File: src/rtl/pwm_capture.sv
// pwm_capture: measures an incoming asynchronous PWM waveform in i_ce sample ticks.
// Reports {period, high} of the last completed period as one 2*ROM_WIDTH word.
// Optional build macro PWM_CAPTURE_GLITCH_FILTER_EN inserts a 3-sample
// majority/hold filter between the synchronizer and the sampled level.
module pwm_capture #(
   parameter int ROM_WIDTH = 8
) (
   input  logic                   clk,
   input  logic                   rst,
   input  logic                   i_ce,
   input  logic                   i_pwm,
   output logic [2*ROM_WIDTH-1:0] o_data,
   output logic                   o_valid,
   output logic                   o_stuck,
   output logic                   o_level
);

   localparam logic [ROM_WIDTH-1:0] CNT_MAX = '1;
   localparam logic [ROM_WIDTH-1:0] CNT_ONE = ROM_WIDTH'(1);

   typedef enum logic {ARM, MEAS} state_t;

   state_t               state;
   logic                 sync_p0;
   logic                 sync_p1;
   logic                 s;
   logic                 samp;
   logic                 rise;
   logic [ROM_WIDTH-1:0] per_cnt;
   logic [ROM_WIDTH-1:0] high_cnt;
   logic [ROM_WIDTH-1:0] per_nxt;

   // Saturating increment: never wraps past the all-ones value.
   function automatic logic [ROM_WIDTH-1:0] sat_inc(input logic [ROM_WIDTH-1:0] v,
                                                    input logic inc);
      if (inc && (v != CNT_MAX))
         return v + CNT_ONE;
      return v;
   endfunction

   // Two-flop synchronizer for the asynchronous PWM input, runs every clk.
   always_ff @(posedge clk or negedge rst) begin
      if (!rst) begin
         sync_p0 <= 1'b0;
         sync_p1 <= 1'b0;
      end else begin
         sync_p0 <= i_pwm;
         sync_p1 <= sync_p0;
      end
   end

`ifdef PWM_CAPTURE_GLITCH_FILTER_EN
   logic [1:0] flt_hist;

   // Keeps the two previous raw samples; the level only moves when three agree.
   always_ff @(posedge clk or negedge rst) begin
      if (!rst)
         flt_hist <= 2'b00;
      else if (i_ce)
         flt_hist <= {flt_hist[0], sync_p1};
   end

   assign samp = ((sync_p1 == flt_hist[0]) && (sync_p1 == flt_hist[1])) ? sync_p1 : s;
`else
   assign samp = sync_p1;
`endif

   // A rising sample: the value being taken is high while the held level is low.
   assign rise    = i_ce & samp & ~s;
   assign per_nxt = sat_inc(per_cnt, 1'b1);
   assign o_level = s;

   // Measurement FSM: arms on the first rising sample, then reports each full period.
   always_ff @(posedge clk or negedge rst) begin
      if (!rst) begin
         state    <= ARM;
         s        <= 1'b0;
         per_cnt  <= '0;
         high_cnt <= '0;
         o_data   <= '0;
         o_valid  <= 1'b0;
         o_stuck  <= 1'b0;
      end else begin
         o_valid <= 1'b0;
         if (i_ce) begin
            s <= samp;
            if (state == ARM) begin
               if (rise) begin
                  per_cnt  <= CNT_ONE;
                  high_cnt <= CNT_ONE;
                  state    <= MEAS;
               end
            end else begin
               if (rise) begin
                  o_data   <= {per_cnt, high_cnt};
                  o_valid  <= 1'b1;
                  o_stuck  <= 1'b0;
                  per_cnt  <= CNT_ONE;
                  high_cnt <= CNT_ONE;
               end else if (per_nxt == CNT_MAX) begin
                  // No rising edge for a full counter range: flag and re-arm.
                  o_stuck  <= 1'b1;
                  per_cnt  <= '0;
                  high_cnt <= '0;
                  state    <= ARM;
               end else begin
                  per_cnt  <= per_nxt;
                  high_cnt <= sat_inc(high_cnt, samp);
               end
            end
         end
      end
   end

endmodule

File: config.mk
export PLATFORM = ihp-sg13g2
export DESIGN_NAME = pwm_capture
export DESIGN_NICKNAME = d
export VERILOG_FILES = /design/src/rtl/pwm_capture.sv
export SDC_FILE = /design/constraint.sdc
export NUM_CORES = 1
export LEC_CHECK = 0
export BUFFER_PORTS_ARGS = -buffer_cell sg13g2_buf_2
export CAP_MARGIN = 40
export CORE_ASPECT_RATIO = 0.8
export CORE_MARGIN = 20
export CORE_UTILIZATION = 40
export CTS_BUF_LIST = sg13g2_buf_4
export DETAILED_ROUTE_END_ITERATION = 10
export GPL_TIMING_DRIVEN = 0
export PLACE_DENSITY = 0.71
export SETUP_SLACK_MARGIN = 0.15
export SYNTH_ARGS = -nofsm -noshare
export SYNTH_HDL_FRONTEND = slang
export SYNTH_SLANG_ARGS = --single-unit
File: constraint.sdc
create_clock -name clk -period 2.2 [get_ports clk]
set_input_delay 0.22 -clock clk [delete_from_list [all_inputs] [get_ports clk]]
set_output_delay 0.22 -clock clk [all_outputs]
set_load 0.05 [all_outputs]
After elaboration in Yosys (flattened, before gate mapping)
Cells that the tools add are included.
- flip-flop bits (word level): 38
- input bits: 4
- output and inout bits: 19
- logic and storage cells: 50
- $add $sub $neg: 2
- eq/ne operators: 3
- mux-type cells: 25
- bitwise gates (word level): 3
- reduce and logical (&&, ||, !) cells: 8
- operators with widths (cell ; number):
    $mux W8 ; 11
    $add A8 B1 Y8 const B ; 2
    $ne A8 B8 Y1 const B ; 2
    $mux W1 ; 14
    $reduce_and A3 Y1 ; 3
    $eq A8 B8 Y1 const B ; 1
    $reduce_bool A2 Y1 ; 2
    $reduce_bool A3 Y1 ; 1
    $and A1 B1 Y1 ; 2
    $reduce_and A2 Y1 ; 1
    $logic_and A1 B1 Y1 ; 1
    $not A1 Y1 ; 1

Logic depth before layout (Yosys ltp)
Gate-level depths: netlist (run 1).
- depth in word-level cells: 12
- depth in mapped cells: 6
- mapped depth without buffers: 4

Least setup slack after synthesis (run 1)
Ideal clock, no wire load.
- path kind: register -> register
- start: register s, in the netlist o_level
- end: register o_data[10]
- setup time: 0.123 ns
- arrival time: 0.968 ns
- data required time: 2.077 ns
- setup slack: 1.108 ns
- cell stages (with the launch flop): 6
- buffers on the path: 2
- period minus slack after synthesis: 1.092 ns
- cell sequence: dfrbpq_1 > nand3b_1 > nor2_1 > buf_8 > buf_8 > mux2_1
- longest elaborated chain between the ends: 3
- RTL lines (element ; line ; source):
    start, declared ; 26 ; logic s;
    start signal, assigned ; 86 ; s <= samp;
    $not A1 Y1 ; 69 ; assign rise = i_ce & samp & ~s;
    $and A1 B1 Y1 ; 69 ;
    $reduce_and A3 Y1 (no source line) ; - ;
    end signal, assigned ; 95 ; o_data <= {per_cnt, high_cnt};
    end, declared ; 12 ; output logic [2*ROM_WIDTH-1:0] o_data,
Every way passes these cells.
A chain may end at the register's enable or synchronous reset.

Final worst setup path (run 1)
- start: register sync_p1, in the netlist samp
- end: register o_data[8]
- longest elaborated chain between the ends: 3
- RTL lines (element ; line ; source):
    start, declared ; 25 ; logic sync_p1;
    start signal, assigned ; 48 ; sync_p1 <= sync_p0;
    $and A1 B1 Y1 (2 in series) ; 69 ;
    $reduce_and A3 Y1 (no source line) ; - ;
Every way passes these cells.

==> metrics.md, run 1 <==
| Metric | Value |
|---|---|
| WL Metal2 | `2690 µm` |
| FF+latch count, synth | `38` |
| Placer Congestion | `between 0.4 and 0.5` |
| Synth warn | `1` |
| Status | `completed` |
| CTS Sinks | `38` |
| Pre-Repair DR Iteration Count | `4` |
| Critical path arrival | `1.77 ns` |
| Worst Hold End | `sync_p0$_DFF_PN0_` |
| Endpoint type of the worst setup path | `register` |
| VDD IR max | `3980 µV` |
| H-tree depth | `3` |
| Cell variety after synth | `24` |
| Initial core utilization | `a little over two fifths` |
| Pwr dens | `528 mW/mm²` |
| Reg2reg start | `samp$_DFF_PN0_` |
| # hold bufs at CTS | `0` |
| Vias | `1422` |
| I/O Buffers | `22` |
| CTS root buf | `buf_4` |
| Period minus WS final | `1.66 ns` |
| Hold Path Origin | `i_pwm` |
| Hold path depth | `1` |
| Die ar. | `0.0174 mm²` |
| Mapped Area | `approximately 0.0034 mm²` |
| WL/cell | `25.6 µm` |
| DP Area | `0.00365 mm²` |
| Share of layout cells above drive strength 1 | `about a fifth` |
| Worst EP required | `2.31 ns` |
| GRT overflow | `0` |
| Finished Cell Area | `0.00379 mm²` |
| Tap Count | `0` |
| Worst setup SP type | `register` |
| Metal4 WL | `between 100 and 150 µm` |
| Gate power share | `22.5%` |
| DRT iter0 DRCs | `between 70 and 80` |
| Syn-to-layout area delta | `12.7%` |
| Syn Inst Count | `approximately 180` |
| CTS tree | `built` |
| Hpwl dp | `about 4200 µm` |
| Final nets | `around 230` |
| Resized cells post-CTS | `0` |
| Routed wire length | `approximately 5700 µm` |
| DR top layer | `Metal5` |
| Largest net degree at the start of global routing | `9` |
| Post-CTS Setup Inserts | `0` |
| Net Sw Frac | `25.8%` |
| F_max | `601 MHz` |
| Core area | `between 0.007 and 0.008 mm²` |
| Slew headroom | `87.5%` |
| Reg2Reg Depth | `7` |
| Setup TNS | `0 ns` |
| Top Ports | `23` |
| Antenna viol nets, final | `0` |
| Avg Inst Size Synth | `19.1 µm²` |
| Total track usage | `under 10%` |
| Clk_skew | `0.00396 ns` |
| P_int | `1.48 mW` |
| Post-Syn Nets | `180` |
| Num rows | `20` |
| Vias in the first global route | `1429` |
| P_sw | `516 µW` |
| Clk buf depth | `2` |
| First-pass GRT wire length | `8950 µm` |
| Final Max Slew Viols | `0` |
| Drt via density | `around 6.4` |
| Kind of critical path | `reg2reg` |
| Final Hold Fails | `0` |
| Leakage power | `267 nW` |
| Hold/Removal Path Class | `in2reg` |
| Cts bufs inserted | `9` |
| Tcrit/Tclk final | `75.6%` |
| Max-cap viol count | `0` |
| DR DRC count | `0` |
| CP max FO | `8` |
| Reg clk slew, reported paths | `roughly 0.04 ns` |
| R2R setup slack | `~0.54 ns` |
| RSZ-0062 raised after global routing | `no` |
| Pin slew with the least headroom to its limit | `around 0.31 ns` |
| Sequential share of the synthesized area | `55.4%` |
| Sequential share of power | `around 62%` |
| Die W | `between 100 and 150 µm` |
| Worst skew pair latency | `approximately 0.23 ns` |
| N_diodes | `0` |
| Max-fanout violation count | `0` |
| Clock power frac | `15.3%` |
| Metal3 WL post-DR | `2830 µm` |
| RR Endpoint | `o_data[8]$_DFFE_PN0P_` |
| Initial antenna violation count | `0` |
| DIE HEIGHT | `~120 µm` |
| Setup-failing EPs final | `0` |
-- Yosys cell counts --
master | n | share of area [%]
buf_8 | 5 | 3.5
nand3b_1 | 1 | 0.38
a21oi_2 | 2 | 0.86
a22oi_1 | 4 | 1.3
nand2_1 | 11 | 2.4
dfrbpq_1 | 38 | 55
a21o_2 | 1 | 0.43
inv_1 | 18 | 2.9
and4_2 | 2 | 0.97
and4_1 | 1 | 0.43
nand3_1 | 5 | 1.3
nor3_1 | 1 | 0.27
buf_4 | 3 | 1.3
mux2_1 | 16 | 8.6
nor2_1 | 10 | 2.2
and3_2 | 1 | 0.38
mux2_2 | 1 | 0.59
nor3_2 | 1 | 0.49
a221oi_1 | 6 | 2.6
o21ai_1 | 18 | 4.9
a21oi_1 | 14 | 3.8
or2_1 | 1 | 0.27
and2_1 | 7 | 1.9
nand4_1 | 9 | 2.9
-- flip-flops by register name, indices dropped and copies added (netlist names) --
signal,count
state,1
high_cnt,8
o_stuck,1
per_cnt,8
o_valid,1
o_level,1
o_data,16
samp,1
sync_p0,1
-- metrics by stage --
step	std cells	hold WS (ns)	setup slack, ns	utilization (%)	total power, mW
floorplan	176	0.184	1.11	-	1.56
global placement	198	0.184	0.994	46.1	1.69
detailed placement	210	0.186	0.415	47.2	1.71
CTS	221	0.0624	0.515	49.0	2.02
global route	221	0.0410	0.406	49.0	2.09
finish	221	0.0771	0.537	49.0	2.00
-- layout make-up --
type	count	area, µm²
Inverter	18	98.0
Clock inverter	2	10.9
Sequential cell	38	1860
Fill cell	439	3940
Clock buffer	9	131
Buffer	8	161
Multi-Input combinational cell	112	1240
Timing Repair Buffer	34	287
-- cell usage in the layout (no fill, tap or decap), types with 2 or more instances in the layout --
cell / netlist / final
a21oi_1: 14 / 14
a22oi_1: 4 / 4
mux2_1: 16 / 16
inv_1: 18 / 20
nor2_1: 10 / 10
a221oi_1: 6 / 6
buf_2: 0 / 22
nand4_1: 9 / 9
and2_1: 7 / 7
nand3_1: 5 / 5
buf_4: 3 / 12
dfrbpq_1: 38 / 38
and4_2: 2 / 2
o21ai_1: 18 / 18
a21oi_2: 2 / 2
nand2_1: 11 / 11
buf_1: 0 / 12
buf_8: 5 / 5
-- how the worst max path moves through the flow --
stage                   startpoint                      end  slack (ns)
2_1_floorplan  o_level$_DFFE_PN0P_   o_data[10]$_DFFE_PN0P_        1.11
6_report            samp$_DFF_PN0_    o_data[8]$_DFFE_PN0P_        0.54
3_3_place_gp                  i_ce  high_cnt[0]$_DFFE_PN0P_        0.99
5_1_grt             samp$_DFF_PN0_   o_data[12]$_DFFE_PN0P_        0.41
4_1_cts             samp$_DFF_PN0_   o_data[15]$_DFFE_PN0P_        0.52
3_5_place_dp                  i_ce   o_data[13]$_DFFE_PN0P_        0.42
-- worst max-delay path, cell delays in order (launching register included) --
cell,delay (ns)
dfrbpq_1,0.21
nand3b_1,0.25
nor2_1,0.15
buf_8,0.11
buf_1,0.25
buf_8,0.15
buf_1,0.21
mux2_1,0.22
-- cells by family after synthesis --
logic type      synth area share, %
mux                            9.23
flops                          55.4
simple gates                   13.9
buf+inv                        7.72
compound gates                 13.8
-- metal layers --
layer   vias up  GRT usage, %
Metal1      754             -
Metal2      636          11.7
Metal3       30          8.31
Metal4        2             0
Metal5        -             0
-- power groups by stage --
stage / Combinational [mW] / Sequential, mW / Clock (mW)
2_1_floorplan: 0.184 / 1.38 / 0
3_3_place_gp: 0.435 / 1.25 / 0
3_5_place_dp: 0.453 / 1.26 / 0
4_1_cts: 0.455 / 1.25 / 0.315
5_1_grt: 0.485 / 1.26 / 0.344
6_report: 0.449 / 1.24 / 0.306
No activity file was read; power rests on OpenSTA's default activity.
==> inputs of run 2 (changes only) <==
Clock period 2.2 ns to 1.6 ns, I/O delays scaled along.
==> run 2 against run 1 <==
  * Combinational power grew 38%
  * Sequential power grew 38%
  * Register-to-register slack lost 0.27 ns
  * Clock skew shrank 0.0012 ns
  * Global-route usage is essentially flat
  * Cell area grew 0.81%
  * Total power grew 38%
  * Setup slack lost 0.27 ns
==> metrics.md, run 2 (same netlist as run 1, synthesis figures left out) <==
| Metric | Value |
|---|---|
| Kind of critical path | `reg2reg (unchanged)` |
| Max stage delay on crit path | `0.23 ns (was 0.25 ns)` |
| N_diodes | `0 (unchanged)` |
| Commonest non-fill, non-tap cell in the layout | `dfrbpq_1 (unchanged)` |
| Num rows | `20 (unchanged)` |
| Hold slack | `0.114 ns (was 0.0771 ns)` |
| Clk buf depth | `2 (unchanged)` |
| Most frequent cells in the layout | `dfrbpq_1 (38), buf_2 (26), inv_1 (20) (was dfrbpq_1 (38), buf_2 (22), inv_1 (20))` |
| Die W | `143 µm (unchanged)` |
| Vias in the first global route | `1440 (was 1429)` |
| Clock power frac | `15.3% (about the same)` |
| Top flop regs | `o_data (16), high_cnt (8), per_cnt (8) (unchanged)` |
| H-tree depth | `3 (unchanged)` |
| Cell Chain, Critical Path | `and4_2 -> a221oi_1 -> buf_4 -> buf_2 -> buf_8 -> buf_2 -> nand4_1 -> o21ai_1 (was nand3b_1 -> nor2_1 -> buf_8 -> buf_1 -> buf_8 -> buf_1 -> mux2_1)` |
| Die ar. | `0.0174 mm² (unchanged)` |
| Routed wire length | `5680 µm (was 5650 µm)` |
| Period minus WS final | `1.33 ns (was 1.66 ns)` |
| DP Area | `0.00365 mm² (unchanged)` |
| Worst skew pair latency | `0.23 ns (about the same)` |
| Pwr dens | `721 mW/mm² (was 528 mW/mm²)` |
| Sequential cell area | `0.00186 mm² (unchanged)` |
| Critical path arrival | `1.44 ns (was 1.77 ns)` |
| Pre-CTS setup slack | `-0.125 ns (was 0.415 ns)` |
| CP max FO | `8 (unchanged)` |
| Core area | `0.00773 mm² (unchanged)` |
| RSZ-0062 raised after global routing | `yes (was no)` |
| Worst EP required | `1.71 ns (was 2.31 ns)` |
| Setup slack after layout | `0.265 ns (was 0.537 ns)` |
| Initial core utilization | `43.5% (unchanged)` |
| Final nets | `227 (was 225)` |
| WL/cell | `25.5 µm (was 25.6 µm)` |
| P_int | `2.04 mW (was 1.48 mW)` |
| Endpoint type of the worst setup path | `register (unchanged)` |
| DRT iter0 DRCs | `60 (was 77)` |
| Initial antenna violation count | `0 (unchanged)` |
| CP max stage cell | `dfrbpq_1 (was nand3b_1)` |
| GRT overflow | `0 (unchanged)` |
| Syn-to-layout area delta | `13.7% (was 12.7%)` |
| Total track usage | `4.91% (was 4.89%)` |
| Largest net degree at the start of global routing | `9 (unchanged)` |
| CTS tree | `built (unchanged)` |
| Top Ports | `23 (unchanged)` |
| Share of layout cells above drive strength 1 | `22.9% (was 21.3%)` |
| Tap Count | `0 (unchanged)` |
| Setup-failing EPs final | `0 (unchanged)` |
| Finished Layout Cells | `223 (was 221)` |
| Gate power share | `22.5% (about the same)` |
| Max reg flops | `16 (unchanged)` |
| DIE HEIGHT | `122 µm (unchanged)` |
| Vias | `1427 (was 1422)` |
| Most flops, register | `o_data (unchanged)` |
| Status | `completed (unchanged)` |
| F_max | `749 MHz (was 601 MHz)` |
| Leakage power | `266 nW (was 267 nW)` |
| Pin slew with the least headroom to its limit | `0.312 ns (was 0.314 ns)` |
| Pre-Repair DR Iteration Count | `4 (unchanged)` |
| Sequential share of power | `62.1% (was 62.2%)` |
| CTS root buf | `buf_4 (unchanged)` |
| Hpwl dp | `4190 µm (unchanged)` |
| I/O Buffers | `22 (unchanged)` |
| Max-cap viol count | `0 (unchanged)` |
| Placer Congestion | `0.473 (unchanged)` |
| Net Sw Frac | `25.8% (about the same)` |
| Worst setup SP type | `register (unchanged)` |
| Filler cell count | `436 (was 439)` |
| Antenna viol nets, final | `0 (unchanged)` |
| Cts bufs inserted | `9 (unchanged)` |
| Final Hold Fails | `0 (unchanged)` |
| Setup TNS | `0 ns (unchanged)` |
| Drt via density | `6.40 (was 6.43)` |
| Finished Cell Area | `0.00382 mm² (was 0.00379 mm²)` |
| VDD IR max | `5470 µV (was 3980 µV)` |
| Tcrit/Tclk final | `83.4% (was 75.6%)` |
| DP Cell Count | `210 (unchanged)` |
| Hold/Removal Path Class | `in2reg (unchanged)` |
| Multi-input logic area | `0.00124 mm² (unchanged)` |
| Final Max Slew Viols | `0 (unchanged)` |
| DR DRC count | `0 (unchanged)` |
| Clk_skew | `0.00272 ns (was 0.00396 ns)` |
| P_sw | `710 µW (was 516 µW)` |
| Max-fanout violation count | `0 (unchanged)` |
| Reg clk slew, reported paths | `0.04 ns (about the same)` |
| Slew headroom | `87.6% (was 87.5%)` |
| Most used cell, CP | `buf_2` |
| CTS Sinks | `38 (unchanged)` |
| First-pass GRT wire length | `8990 µm (was 8950 µm)` |
## run 2: through the flow
stage	total power, mW	util (%)
after floorplan	2.15	-
after global placement	2.32	46.1
after detailed placement	2.35	47.2
after CTS	2.77	49.2
after global routing	2.88	49.4
final	2.75	49.4
## run 2: metal layers
layer   vias up  wire length, µm  global-route usage [%]  share of wire, %
Metal2      645             2730                    11.6                48
Metal4        0               84                       0               1.5
Metal1      752                -                       -                 -
Metal3       30             2870                    8.43                50
Metal5        -                0                       0                 0
## run 2: critical path: cells and delay by family (launching register included)
family	cells	cell delay [ns]
AND/OR/NAND/NOR	2	0.29
buffers and inverters	4	0.49
AO/OA/AOI/OAI	2	0.20
flip-flops	1	0.23
## run 2: final timing paths
path	start	endpoint	slack (ns)	depth (start not counted)
min in group asynchronous	rst	o_data[5]$_DFFE_PN0P_	0.24	2
max in group asynchronous	rst	o_data[10]$_DFFE_PN0P_	1.06	3
worst min-delay path	i_ce	o_level$_DFFE_PN0P_	0.11	2
worst min register to register	sync_p0$_DFF_PN0_	samp$_DFF_PN0_	0.19	0
worst max register to register	per_cnt[1]$_DFFE_PN0P_	high_cnt[7]$_DFFE_PN0P_	0.27	8
worst max-delay path	per_cnt[1]$_DFFE_PN0P_	high_cnt[7]$_DFFE_PN0P_	0.27	8
## run 2: power groups by stage
stage	clock, mW	combinational [mW]	sequential (mW)
5_1_grt	0.473	0.670	1.74
6_report	0.422	0.620	1.71
3_5_place_dp	0	0.623	1.73
2_1_floorplan	0	0.253	1.90
4_1_cts	0.433	0.627	1.71
3_3_place_gp	0	0.599	1.72
## run 2: final cells by class
class | instances | share of cell area [%]
clock buffer | 9 | 3.42
clock inverter | 2 | 0.285
sequential | 38 | 48.7
buffer | 8 | 4.23
multi-input combinational | 112 | 32.5
inverter | 18 | 2.56
timing repair buffer | 36 | 8.31
## run 2: what timing repair did
item,4_1_cts,5_1_grt
hold endpoints to repair,0,1
pin swaps,1,0
setup buffers,1,0
resized for setup,2,2
hold buffers,0,1
endpoints found under the setup margin,10,9
==> inputs of run 3 (changes only) <==
Settings changed: PLACE_DENSITY 0.71 to 0.73.
Clock period 1.6 ns to 1.1 ns, I/O delays scaled along.
==> run 3 against run 2 <==
  * The run now ends with setup timing unresolved
  * Combinational power rose by 94%
  * Global-route usage rose by 0.88 points
  * Core utilization rose by 11 points
  * Hold slack got worse by 0.023 ns
  * Count of clock-buffer cells in the layout did not move
  * Via count rose by 17%
  * Largest cell class unchanged
  * Clock skew rose by 0.0044 ns
  * Register-to-register slack got worse by 0.31 ns
  * Cell count rose by 24%
==> metrics.md, run 3 (same netlist as run 1, synthesis figures left out) <==
| Metric | Value |
|---|---|
| Status | `complete, but fails checks (was completed)` |
| Failing checks | `setup timing` |
| Pin slew with the least headroom to its limit | `0.239 ns (was 0.312 ns)` |
| Clk_skew | `0.00714 ns (was 0.00272 ns)` |
| Setup-failing EPs final | `7 (was 0)` |
| Initial antenna violation count | `0 (unchanged)` |
| Max reg flops | `16 (unchanged)` |
| Final Max Slew Viols | `0 (unchanged)` |
| Total track usage | `5.80% (was 4.91%)` |
| Drt via density | `6.03 (was 6.40)` |
| CTS root buf | `buf_4 (unchanged)` |
| Sequential share of power | `57.5% (was 62.1%)` |
| Antenna viol nets, final | `0 (unchanged)` |
| Die ar. | `0.0174 mm² (unchanged)` |
| Hpwl dp | `4210 µm (was 4190 µm)` |
| DRT iter0 DRCs | `98 (was 60)` |
| Filler cell count | `390 (was 436)` |
| I/O Buffers | `22 (unchanged)` |
| Final Hold Fails | `0 (unchanged)` |
| Finished Cell Area | `0.00469 mm² (was 0.00382 mm²)` |
| Critical path arrival | `1.25 ns (was 1.44 ns)` |
| Worst setup SP type | `register (unchanged)` |
| Setup slack after layout | `-0.0429 ns (was 0.265 ns)` |
| Tap Count | `0 (unchanged)` |
| Most flops, register | `o_data (unchanged)` |
| F_max | `875 MHz (was 749 MHz)` |
| Largest net degree at the start of global routing | `9 (unchanged)` |
| CP max stage cell | `dfrbpq_2 (was dfrbpq_1)` |
| Net Sw Frac | `26.3% (was 25.8%)` |
| Worst Hold End | `o_level$_DFFE_PN0P_ (unchanged)` |
| Initial core utilization | `43.5% (unchanged)` |
| Die W | `143 µm (unchanged)` |
| Hold/Removal Path Class | `in2reg (unchanged)` |
| GRT overflow | `0 (unchanged)` |
| Cell Chain, Critical Path | `and4_2 -> buf_2 -> a22oi_1 -> buf_1 -> a21oi_2 -> mux2_1 (was and4_2 -> a221oi_1 -> buf_4 -> buf_2 -> buf_8 -> buf_2 -> nand4_1 -> o21ai_1)` |
| Multi-input logic area | `0.00127 mm² (was 0.00124 mm²)` |
| Max stage delay on crit path | `0.20 ns (was 0.23 ns)` |
| CTS tree | `built (unchanged)` |
| Commonest non-fill, non-tap cell in the layout | `buf_1 (was dfrbpq_1)` |
| Routed wire length | `7330 µm (was 5680 µm)` |
| Kind of critical path | `reg2reg (unchanged)` |
| Clk buf depth | `2 (unchanged)` |
| Worst skew pair latency | `0.23 ns (about the same)` |
| Num rows | `20 (unchanged)` |
| Reg2Reg Depth | `6 (was 8)` |
| First-pass GRT wire length | `10800 µm (was 8990 µm)` |
| VDD IR max | `12500 µV (was 5470 µV)` |
| WP buf/inv | `2 (was 4)` |
| DIE HEIGHT | `122 µm (unchanged)` |
| Vias in the first global route | `1657 (was 1440)` |
| Hold Path Origin | `i_ce (unchanged)` |
| Cts bufs inserted | `9 (unchanged)` |
| Reg2reg start | `per_cnt[2]$_DFFE_PN0P_ (was per_cnt[1]$_DFFE_PN0P_)` |
| P_sw | `1.14 mW (was 710 µW)` |
| Max-cap viol count | `0 (unchanged)` |
| Hold path depth | `2 (unchanged)` |
| Setup TNS | `-0.212 ns (was 0 ns)` |
| Worst EP required | `1.21 ns (was 1.71 ns)` |
| Top flop regs | `o_data (16), high_cnt (8), per_cnt (8) (unchanged)` |
| P_int | `3.20 mW (was 2.04 mW)` |
| Sequential cell area | `0.00188 mm² (was 0.00186 mm²)` |
| DR DRC count | `0 (unchanged)` |
| RSZ-0062 raised after global routing | `yes (unchanged)` |
| Placer Congestion | `0.473 (unchanged)` |
| Reg clk slew, reported paths | `0.04 ns (about the same)` |
| CP max FO | `4 (was 8)` |
| R2R setup slack | `-0.04 ns (was 0.27 ns)` |
| DP Area | `0.00365 mm² (about the same)` |
| Endpoint type of the worst setup path | `register (unchanged)` |
| Most frequent cells in the layout | `buf_1 (34), buf_2 (33), dfrbpq_1 (28) (was dfrbpq_1 (38), buf_2 (26), inv_1 (20))` |
| H-tree depth | `3 (unchanged)` |
| CTS Sinks | `38 (unchanged)` |
| Core area | `0.00773 mm² (unchanged)` |
| Period minus WS final | `1.14 ns (was 1.33 ns)` |
| N_diodes | `0 (unchanged)` |
| Tcrit/Tclk final | `104% (was 83.4%)` |
| Clock power frac | `14.9% (was 15.3%)` |
| Max-fanout violation count | `0 (unchanged)` |
| Final nets | `275 (was 227)` |
| WL/cell | `26.6 µm (was 25.5 µm)` |
| Critical path's top delay family | `compound AO/OA/AOI/OAI gates (was buffers and inverters)` |
| Syn-to-layout area delta | `39.6% (was 13.7%)` |
| Leakage power | `232 nW (was 266 nW)` |
| Pwr dens | `924 mW/mm² (was 721 mW/mm²)` |
| Gate power share | `27.6% (was 22.5%)` |
| Slew headroom | `90.4% (was 87.6%)` |
| Share of layout cells above drive strength 1 | `32.6% (was 22.9%)` |
| Vias | `1664 (was 1427)` |
| RR Endpoint | `high_cnt[0]$_DFFE_PN0P_ (was high_cnt[7]$_DFFE_PN0P_)` |
| Pre-Repair DR Iteration Count | `4 (unchanged)` |
| Top Ports | `23 (unchanged)` |
run 3: stage by stage:
step	setup slack, ns	util, %	power (mW)	instances	hold slack, ns
2_1_floorplan	0.0693	-	3.13	176	0.142
3_3_place_gp	-0.0291	46.1	3.37	198	0.184
3_5_place_dp	-0.567	47.2	3.42	210	0.192
4_1_cts	0.0000566	57.3	4.27	259	0.0725
5_1_grt	-0.0984	60.7	4.53	276	0.0779
6_report	-0.0429	60.7	4.34	276	0.0912
run 3: worst register-to-register path: stages, from the launching register on:
cell	delay, ns
dfrbpq_2	0.20
and4_2	0.20
buf_2	0.10
a22oi_1	0.13
buf_1	0.12
a21oi_2	0.10
mux2_1	0.18
run 3: area by class of cell:
class / count / area share (%)
Clock inverter: 7 / 0.812
Clock buffer: 9 / 2.78
Timing Repair Buffer: 84 / 22.9
Sequential cell: 38 / 40.0
Multi-Input combinational cell: 112 / 27.0
Inverter: 18 / 2.09
Buffer: 8 / 4.37
run 3: power groups by stage:
stage | registers (mW) | logic, mW | clock network (mW)
2_1_floorplan | 2.76 | 0.368 | 0
3_3_place_gp | 2.50 | 0.871 | 0
3_5_place_dp | 2.51 | 0.910 | 0
4_1_cts | 2.49 | 1.11 | 0.666
5_1_grt | 2.53 | 1.27 | 0.727
6_report | 2.49 | 1.20 | 0.648
run 3: worst max path at each step:
stage | startpoint | depth (start not counted) | end
global placement | per_cnt[1]$_DFFE_PN0P_ | 4 | high_cnt[0]$_DFFE_PN0P_
CTS | per_cnt[2]$_DFFE_PN0P_ | 8 | high_cnt[7]$_DFFE_PN0P_
detailed placement | samp$_DFF_PN0_ | 7 | o_data[13]$_DFFE_PN0P_
finish | per_cnt[2]$_DFFE_PN0P_ | 6 | high_cnt[0]$_DFFE_PN0P_
global route | per_cnt[2]$_DFFE_PN0P_ | 6 | high_cnt[0]$_DFFE_PN0P_
floorplan | o_level$_DFFE_PN0P_ | 5 | o_data[10]$_DFFE_PN0P_
run 3: what timing repair did:
item | in CTS | in global routing
endpoints found under the hold margin | 1 | 0
setup buffers | 32 | 17
resized for setup | 44 | 24
setup endpoints to repair | 34 | 33
pin swaps | 20 | 23
hold buffers | 1 | 0
run 3: layer usage:
layer   share of wire (%)  track usage [%]  routed length (µm)
Metal5                  0                0                   0
Metal2                 52             14.0                3800
Metal4                3.6            0.249                 266
Metal3                 45             9.57                3270
